--- src/rtl/rv_pkg.sv ---
// Shared RV32I definitions: writeback select encoding, load funct3 codes
// and the default datapath width. Used by decode, MEM/WB and writeback.
package rv_pkg;

    localparam int XLEN = 32;

    typedef enum logic [1:0] {
        WB_ALU  = 2'b00,
        WB_LOAD = 2'b01,
        WB_PC4  = 2'b10,
        WB_NONE = 2'b11
    } wb_sel_e;

    localparam logic [2:0] F3_LB  = 3'b000;
    localparam logic [2:0] F3_LH  = 3'b001;
    localparam logic [2:0] F3_LW  = 3'b010;
    localparam logic [2:0] F3_LBU = 3'b100;
    localparam logic [2:0] F3_LHU = 3'b101;

endpackage

--- src/rtl/load_formatter.sv ---
// Extracts and extends the addressed byte/halfword from an aligned load
// word. Purely combinational. Unknown funct3 encodings pass the full word.
module load_formatter #(
    parameter int XLEN = rv_pkg::XLEN
) (
    input  logic [XLEN-1:0] load_word,
    input  logic [2:0]      load_funct3,
    input  logic [1:0]      addr_lo,
    output logic [XLEN-1:0] load_value
);
    import rv_pkg::*;

    logic [7:0]  byte_lane;
    logic [15:0] half_lane;

    // Lane select: byte by full offset, halfword by offset bit 1 only.
    always_comb begin
        case (addr_lo)
            2'd0:    byte_lane = load_word[7:0];
            2'd1:    byte_lane = load_word[15:8];
            2'd2:    byte_lane = load_word[23:16];
            default: byte_lane = load_word[31:24];
        endcase
        half_lane = addr_lo[1] ? load_word[31:16] : load_word[15:0];
    end

    // Sign/zero extension according to load type.
    always_comb begin
        case (load_funct3)
            F3_LB:   load_value = {{(XLEN-8){byte_lane[7]}}, byte_lane};
            F3_LBU:  load_value = {{(XLEN-8){1'b0}}, byte_lane};
            F3_LH:   load_value = {{(XLEN-16){half_lane[15]}}, half_lane};
            F3_LHU:  load_value = {{(XLEN-16){1'b0}}, half_lane};
            default: load_value = load_word;
        endcase
    end

endmodule

--- src/rtl/wb_regfile.sv ---
// Writeback stage plus architectural register file. Selects the writeback
// value, commits it, serves two combinational read ports with write-first
// bypass, exposes the in-flight write for forwarding and counts retirements.
module wb_regfile #(
    parameter int XLEN  = rv_pkg::XLEN,
    parameter int NREGS = 32
) (
    input  logic            clk,
    input  logic            resetn,
    input  logic            wb_valid,
    input  logic            wb_reg_write,
    input  logic [1:0]      wb_sel,
    input  logic [4:0]      wb_rd,
    input  logic [XLEN-1:0] wb_alu_result,
    input  logic [XLEN-1:0] wb_load_word,
    input  logic [2:0]      wb_load_funct3,
    input  logic [1:0]      wb_addr_lo,
    input  logic [XLEN-1:0] wb_pc_plus_four,
    input  logic [4:0]      rs1_addr,
    input  logic [4:0]      rs2_addr,
    output logic [XLEN-1:0] rs1_data,
    output logic [XLEN-1:0] rs2_data,
    output logic            fwd_valid,
    output logic [4:0]      fwd_rd,
    output logic [XLEN-1:0] fwd_data,
    output logic [63:0]     instret
);
    import rv_pkg::*;

    logic [XLEN-1:0] regs [NREGS];
    logic [XLEN-1:0] load_value;
    logic [XLEN-1:0] wb_value;
    logic            we;

    load_formatter #(.XLEN(XLEN)) u_load_formatter (
        .load_word   (wb_load_word),
        .load_funct3 (wb_load_funct3),
        .addr_lo     (wb_addr_lo),
        .load_value  (load_value)
    );

    // resetn gates the enable so a write presented during reset is dropped
    // and never bypassed or forwarded.
    assign we = wb_valid & wb_reg_write & (wb_rd != 5'd0)
              & (wb_sel != WB_NONE) & resetn;

    // Writeback value mux.
    always_comb begin
        case (wb_sel_e'(wb_sel))
            WB_LOAD: wb_value = load_value;
            WB_PC4:  wb_value = wb_pc_plus_four;
            default: wb_value = wb_alu_result;
        endcase
    end

    // Register array: synchronous clear, commit on we. Entry 0 stays zero.
    always_ff @(posedge clk) begin
        if (!resetn) begin
            for (int i = 0; i < NREGS; i++) begin
                regs[i] <= '0;
            end
        end else if (we) begin
            regs[wb_rd] <= wb_value;
        end
    end

    // Read ports: x0 reads zero, then write-first bypass, then the array.
    always_comb begin
        rs1_data = '0;
        rs2_data = '0;
        if (rs1_addr != 5'd0) begin
            rs1_data = (we && (wb_rd == rs1_addr)) ? wb_value : regs[rs1_addr];
        end
        if (rs2_addr != 5'd0) begin
            rs2_data = (we && (wb_rd == rs2_addr)) ? wb_value : regs[rs2_addr];
        end
    end

    assign fwd_valid = we;
    assign fwd_rd    = wb_rd;
    assign fwd_data  = wb_value;

    // Retired-instruction counter; counts every valid WB slot and wraps.
    always_ff @(posedge clk) begin
        if (!resetn) begin
            instret <= '0;
        end else if (wb_valid) begin
            instret <= instret + 64'd1;
        end
    end

endmodule

--- config.mk ---
export PLATFORM = ihp-sg13g2
export DESIGN_NAME = wb_regfile
export DESIGN_NICKNAME = d
export VERILOG_FILES = /design/src/rtl/rv_pkg.sv /design/src/rtl/load_formatter.sv /design/src/rtl/wb_regfile.sv
export SDC_FILE = /design/constraint.sdc
export NUM_CORES = 2
export LEC_CHECK = 0
export BUFFER_PORTS_ARGS = -buffer_cell sg13g2_buf_2
export CAP_MARGIN = 20
export CELL_PAD_IN_SITES_DETAIL_PLACEMENT = 1
export CELL_PAD_IN_SITES_GLOBAL_PLACEMENT = 2
export CORE_ASPECT_RATIO = 1.2
export CORE_MARGIN = 20
export CORE_UTILIZATION = 44
export CTS_CLUSTER_DIAMETER = 60
export DETAILED_ROUTE_END_ITERATION = 8
export PLACE_DENSITY_LB_ADDON = 0.1
export SYNTH_ARGS = -nofsm -noshare
export SYNTH_HDL_FRONTEND = slang
export SYNTH_HIERARCHICAL = 1
export SYNTH_SLANG_ARGS = --single-unit
--- constraint.sdc ---
create_clock -name clk -period 2.3 [get_ports clk]
set_input_delay 0.345 -clock clk [delete_from_list [all_inputs] [get_ports clk]]
set_output_delay 0.345 -clock clk [all_outputs]
set_load 0.005 [all_outputs]
Word-level counts from Yosys, hierarchy flattened

Memory sizes are Yosys's and may differ from the RTL's.
Cells that the tools add are included.
Widths: inputs -> output; s select.

Bits in writable memories: 1024
Memories: 1
Input port bits: 122
Output and inout bits: 166
Register bits: 64
Word-level logic and storage cells: 40

Memory list:

| memory | words | bits a word | rd ports | clocked after memory_dff | write ports | line             | source |
|---|---|---|---|---|---|---|---|
| regs   | 32    | 32          | 2        | 0                        | 32          | wb_regfile.sv:30 | `logic [XLEN-1:0] regs [NREGS];` |

Reductions and logical operators: 8
Bitwise logic cells: 4
Muxes and demuxes: 15
Eq/ne operators: 10
$add $sub $neg: 1

Operators with widths:

| operator              | count |
|---|---|
| $mux 32               | 5 |
| $pmux 32 s4           | 1 |
| $add 64x1->64 const B | 1 |
| $pmux 32 s2           | 1 |
| $reduce_or 32->1      | 1 |
| $pmux 8 s3            | 1 |
| $mux 16               | 1 |
| $reduce_bool 5->1     | 3 |
| $eq 5x5->1            | 2 |
| $eq 3x3->1 const B    | 2 |
| $mux 1                | 5 |
| $mux 5                | 1 |
| $and 1x1->1           | 4 |
| $eq 2x1->1 const B    | 2 |
| $eq 2x2->1 const B    | 2 |
| $eq 3x1->1 const B    | 1 |
| $logic_not 3->1       | 1 |
| $logic_and 1x1->1     | 2 |
| $logic_not 2->1       | 1 |
| $ne 2x2->1 const B    | 1 |

Longest topological paths before layout

Depth in word-level cells: 9
Mapped depth: 14
Mapped depth without buffers: 10

Hierarchy

The synthesis kept the hierarchy.

Modules (own cells, without submodules):

| module         | sequential area each (um^2) | cells each | times used | area each (um^2) |
|---|---|---|---|---|
| wb_regfile     | 51732.2                     | 5887       | 1          | 109651.8 |
| load_formatter | 0.0                         | 137        | 1          | 1420.0 |

Worst setup path before layout

Ideal clock, no wire load.

Path type: input to output
Start point: input port wb_load_funct3[0]
End point: output port rs2_data[25]
Path buffers: 5
Arrival time: 1.510 ns
Cell stages on the path: 12
Path slack: 0.445 ns
Data required time: 1.955 ns
Path through: buf_8 nor2_2 nand3_1 a21o_1 buf_8 buf_16 o21ai_1 o21ai_1 a21o_1 buf_1 buf_1 o21ai_1

Cells in the longest elaborated chain, start to end: 5
Elaborated cells between the ends (all ways): 8
Those cells by class: 3 x eq/ne; 4 x mux; 1 x reduce/logical

Ends and longest elaborated chain:

| item                                     | line                 | source |
|---|---|---|
| start, declared                          | wb_regfile.sv:16     | `input logic [2:0] wb_load_funct3,` |
| $eq 3x3->1, or another cell as far along | load_formatter.sv:29 | `case (load_funct3)` |
| $pmux 32 s4 *                            | load_formatter.sv:29 |  |
| net load_value[25]                       | wb_regfile.sv:31     | `logic [XLEN-1:0] load_value;` |
| $pmux 32 s2 *                            | wb_regfile.sv:49     | `case (wb_sel_e'(wb_sel))` |
| $mux 32 *                                | wb_regfile.sv:75     | `rs2_data = (we && (wb_rd == rs2_addr)) ? wb_value : regs[rs2_addr];` |
| $mux 32 *                                | wb_regfile.sv:74     | `if (rs2_addr != 5'd0) begin` |
| end, declared                            | wb_regfile.sv:22     | `output logic [XLEN-1:0] rs2_data,` |

The timed path passes the listed nets; every way through them passes the cells marked *.

Worst setup path after layout

Start point: input port wb_rd[3]
End point: output port rs1_data[26]

Cells in the longest elaborated chain, start to end: 7
Elaborated cells between the ends (all ways): 8
Those cells by class: 1 x eq/ne; 2 x mux; 3 x bitwise; 2 x reduce/logical

Ends and longest elaborated chain:

| item                      | line             | source |
|---|---|---|
| start, declared           | wb_regfile.sv:13 | `input logic [4:0] wb_rd,` |
| $reduce_bool 5->1         | wb_regfile.sv:44 | `assign we = wb_valid & wb_reg_write & (wb_rd != 5'd0)` |
| $and 1x1->1               | wb_regfile.sv:44 |  |
| $and 1x1->1 (2 in series) | wb_regfile.sv:45 | `& (wb_sel != WB_NONE) & resetn;` |
| $logic_and 1x1->1 *       | wb_regfile.sv:72 | `rs1_data = (we && (wb_rd == rs1_addr)) ? wb_value : regs[rs1_addr];` |
| $mux 32 *                 | wb_regfile.sv:72 |  |
| $mux 32 *                 | wb_regfile.sv:71 | `if (rs1_addr != 5'd0) begin` |
| end, declared             | wb_regfile.sv:21 | `output logic [XLEN-1:0] rs1_data,` |

Mark *: on every way between the ends. The rest lies on a longest branch, timed or not.

==> results.yml <==
critical_path:
  critPathCaptureType: "primary output"
  cp_num_cells: 11
  critPathArrivalTime_ps: 1930
  worstPathMaxFanout: 5
  rr_worst_depth: 7
  crit_buf_inv: 5
  max_stage_delay_ps: 310
  crit_chain: "buf_4, nor4_2, a221oi_1, buf_2, and4_2, nand2b_2, buf_8, buf_1, a221oi_1, a21o_1, buf_2"
  cp-startpoint: "wb_rd[3]"
  slowest_stage: "a221oi_1"
  cp.required_ps: 1960
  critPathKind: "primary input to primary output"
  r2r_setup_slack_ps: 460
  cp_top_family: "compound AO/OA/AOI/OAI gates"
  reg2reg_from: "instret[35]"
  startpoint_type: "primary input"
  r2r_end: "instret[56]"
  cp-endpoint: "rs1_data[26]"
logic_synthesis:
  synth_cell_types: 36
  ys_warn_count: 4
  syn_area_um2: 111000
  ys_ff_latch: 1056
  avgSynthCellArea_um2: 18.4
  synthFlopType: "dfrbpq_1"
  yosysSeqAreaShare_pct: 46.6
  synthCells: 6024
sta:
  hold_slack_ps: 217
  max_freq_ghz: 0.439
  worst_clock_skew_ps: 3.23
  slew_viol_final: 0
  fin_crit_sh_pct: 99.1
  worstMarginPinSlew_ps: 622
  finalHoldViolations: 0
  drv_fanout: 1
  period_minus_slack_ps: 2280
  rsz0062_at_grt: "yes"
  finalWorstSetupSlack_ps: 20.2
  setup_violations: 0
  slew-limit-headroom_pct: 75.2
global_routing:
  gr-usage-all-layers_pct: 15.5
  antenna_found_initial: 10
  overflow: 0
  grt_max_degree: 17
  grt_pass1_vias: 56967
  grt_pass1_wl_um: 510000
power_and_ir_drop:
  leakage_nw: 7010
  ir_worst_vdd_mv: 16.7
  p_per_area_nw_per_um2: 353
clock_network:
  cts_tree: "done"
  path_clk_slew_ps: 20
  clock_sinks: 1056
  htreeDepth: 5
  clock_latency_ps: 430
  clockRootBuffer: "buf_16"
  cts_hold_buf: 0
  cts_made_buffers: 197
  clockBufferDepth: 4
routing:
  drtPass1Iterations: 8
  drc: 0
  ant_nets: 0
  avgViaCountPerCell: 6.80
  routed_wl_um: 366000
  wl_per_cell_um: 43.8
  vias: 56750
  first_iter_violations: 4252
placement:
  gp_congestion: 0.531
  numPortBuffers: 287
  place_ws_ps: -405
  dp_hpwl_um: 288000
floorplan:
  core_area_um2: 250000
  taps: 0
  die_w_um: 499
  dieArea_um2: 294000
  rows: 144
  fp.dieH_um: 590
  num_io_pins: 288
  start_util_pct: 44.5
flow_run:
  maxCapViolations: 0
final_layout:
  syn_to_final_growth_pct: 26.6
  drive_above_1_share_pct: 15.8
  finalNetCount: 8401
  nFillCells: 15813
min_path:
  hold_class: "primary input to flop"
status:
  status: "finished with violations"
  violations: "max-fanout violations"
-- kinds of logic after synthesis --
logic type / synth area share [%]
other: 0.00653
multiplexers: 16.1
AND/OR/NAND/NOR: 15.2
AO/OA/AOI/OAI: 13.5
XOR/XNOR: 0.967
buffers and inverters: 7.67
flip-flops: 46.6
-- stage by stage --
step | utilization (%) | TNS (ps) | std cells | cell area (um2) | power [mW]
2_1_floorplan | - | 0 | 7079 | 119000 | 27.4
3_3_place_gp | 51.6 | -8680 | 8023 | 129000 | 29.2
3_5_place_dp | 51.6 | -13000 | 8027 | 129000 | 29.2
4_1_cts | 56.0 | -72.7 | 8324 | 140000 | 49.4
5_1_grt | 56.3 | -393 | 8348 | 141000 | 50.5
6_report | 56.4 | 0 | 8351 | 141000 | 49.6
-- cell usage in the layout (no fill, tap or decap), types with 6 or more instances in the layout --
cell type,instances
o21ai_1,1175
nand3_1,1092
tiehi,1056
dfrbpq_1,1032
buf_1,819
buf_2,562
mux4_1,344
nand2_1,303
mux2_1,260
buf_16,237
buf_8,213
buf_4,184
a22oi_1,152
nand2b_1,144
a221oi_1,82
inv_1,77
and2_1,75
nor2_1,74
a21oi_1,72
nand4_1,60
a21o_1,58
xor2_1,41
xnor2_1,33
nor2b_1,28
inv_2,25
dfrbpq_2,24
nor4_2,16
and3_1,15
nor3_2,13
and4_1,13
nor2b_2,11
nor3_1,10
inv_4,9
or2_1,8
nand2_2,6
-- tightest hold or removal path, stage by stage --
cell and delay [ps]:
buf_8 50, buf_16 70, xor2_1 60, and2_1 70
-- report_power, final --
group,switching (mW),internal [mW]
clock,6.63,13.8
sequential,0.0375,25.0
combinational,2.36,1.81
-- state kept, by name (all words and copies together), names as in the netlist --
signal   cells
instret     64
regs       992
-- synthesized netlist by cell type (15+ instances only) --
library cell  number  area (um2)
a221oi_1          82        1190
mux4_1           344       13100
dfrbpq_1        1056       51700
a21oi_1           73         662
nand2_1          309        2240
a22oi_1          152        1650
and3_1            15         191
xor2_1            41         595
buf_4            226        3280
a21o_1            63         800
nand4_1           60         653
buf_1            330        2400
nand2b_1         146        1320
nor2b_1           38         345
xnor2_1           33         479
inv_1             63         343
nand3_1         1092        9910
and2_1            80         726
o21ai_1         1175       10700
buf_2            222        2010
mux2_1           261        4740
nor2_1            75         544
-- layer usage --
layer,GRT usage (%),vias up,part of all wire (%),wire length (um)
Metal1,-,26878,-,-
Metal2,37.6,27747,50,184000
Metal3,24.4,2098,43,159000
Metal4,1.28,27,6.1,22500
Metal5,0.0444,-,0.15,538
-- final cells by class --
type | count | area, um2 | area share, %
Clock inverter | 49 | 332 | 0.236
Tie cell | 1056 | 7660 | 5.45
Sequential cell | 1056 | 51800 | 36.8
Timing Repair Buffer | 1796 | 19700 | 14.0
Antenna cell | 3 | 16.3 | 0.0116
Clock buffer | 219 | 9800 | 6.97
Multi-Input combinational cell | 4109 | 51000 | 36.2
Inverter | 63 | 385 | 0.274
-- worst min path at each step --
stage	from	endpoint	cells after the start
global placement	regs[8][9]	regs[8][9]	2
detailed placement	regs[18][24]	regs[18][24]	2
floorplan	regs[10][16]	regs[10][16]	2
global route	wb_valid	instret[0]	4
finish	wb_valid	instret[0]	4
CTS	wb_valid	instret[0]	4
-- what timing repair did --
item	4_1_cts	5_1_grt
endpoints found under the setup margin	61	52
setup buffers	31	33
pin swaps	30	55
resized for setup	94	119
Power figures use the tool's default switching activity.
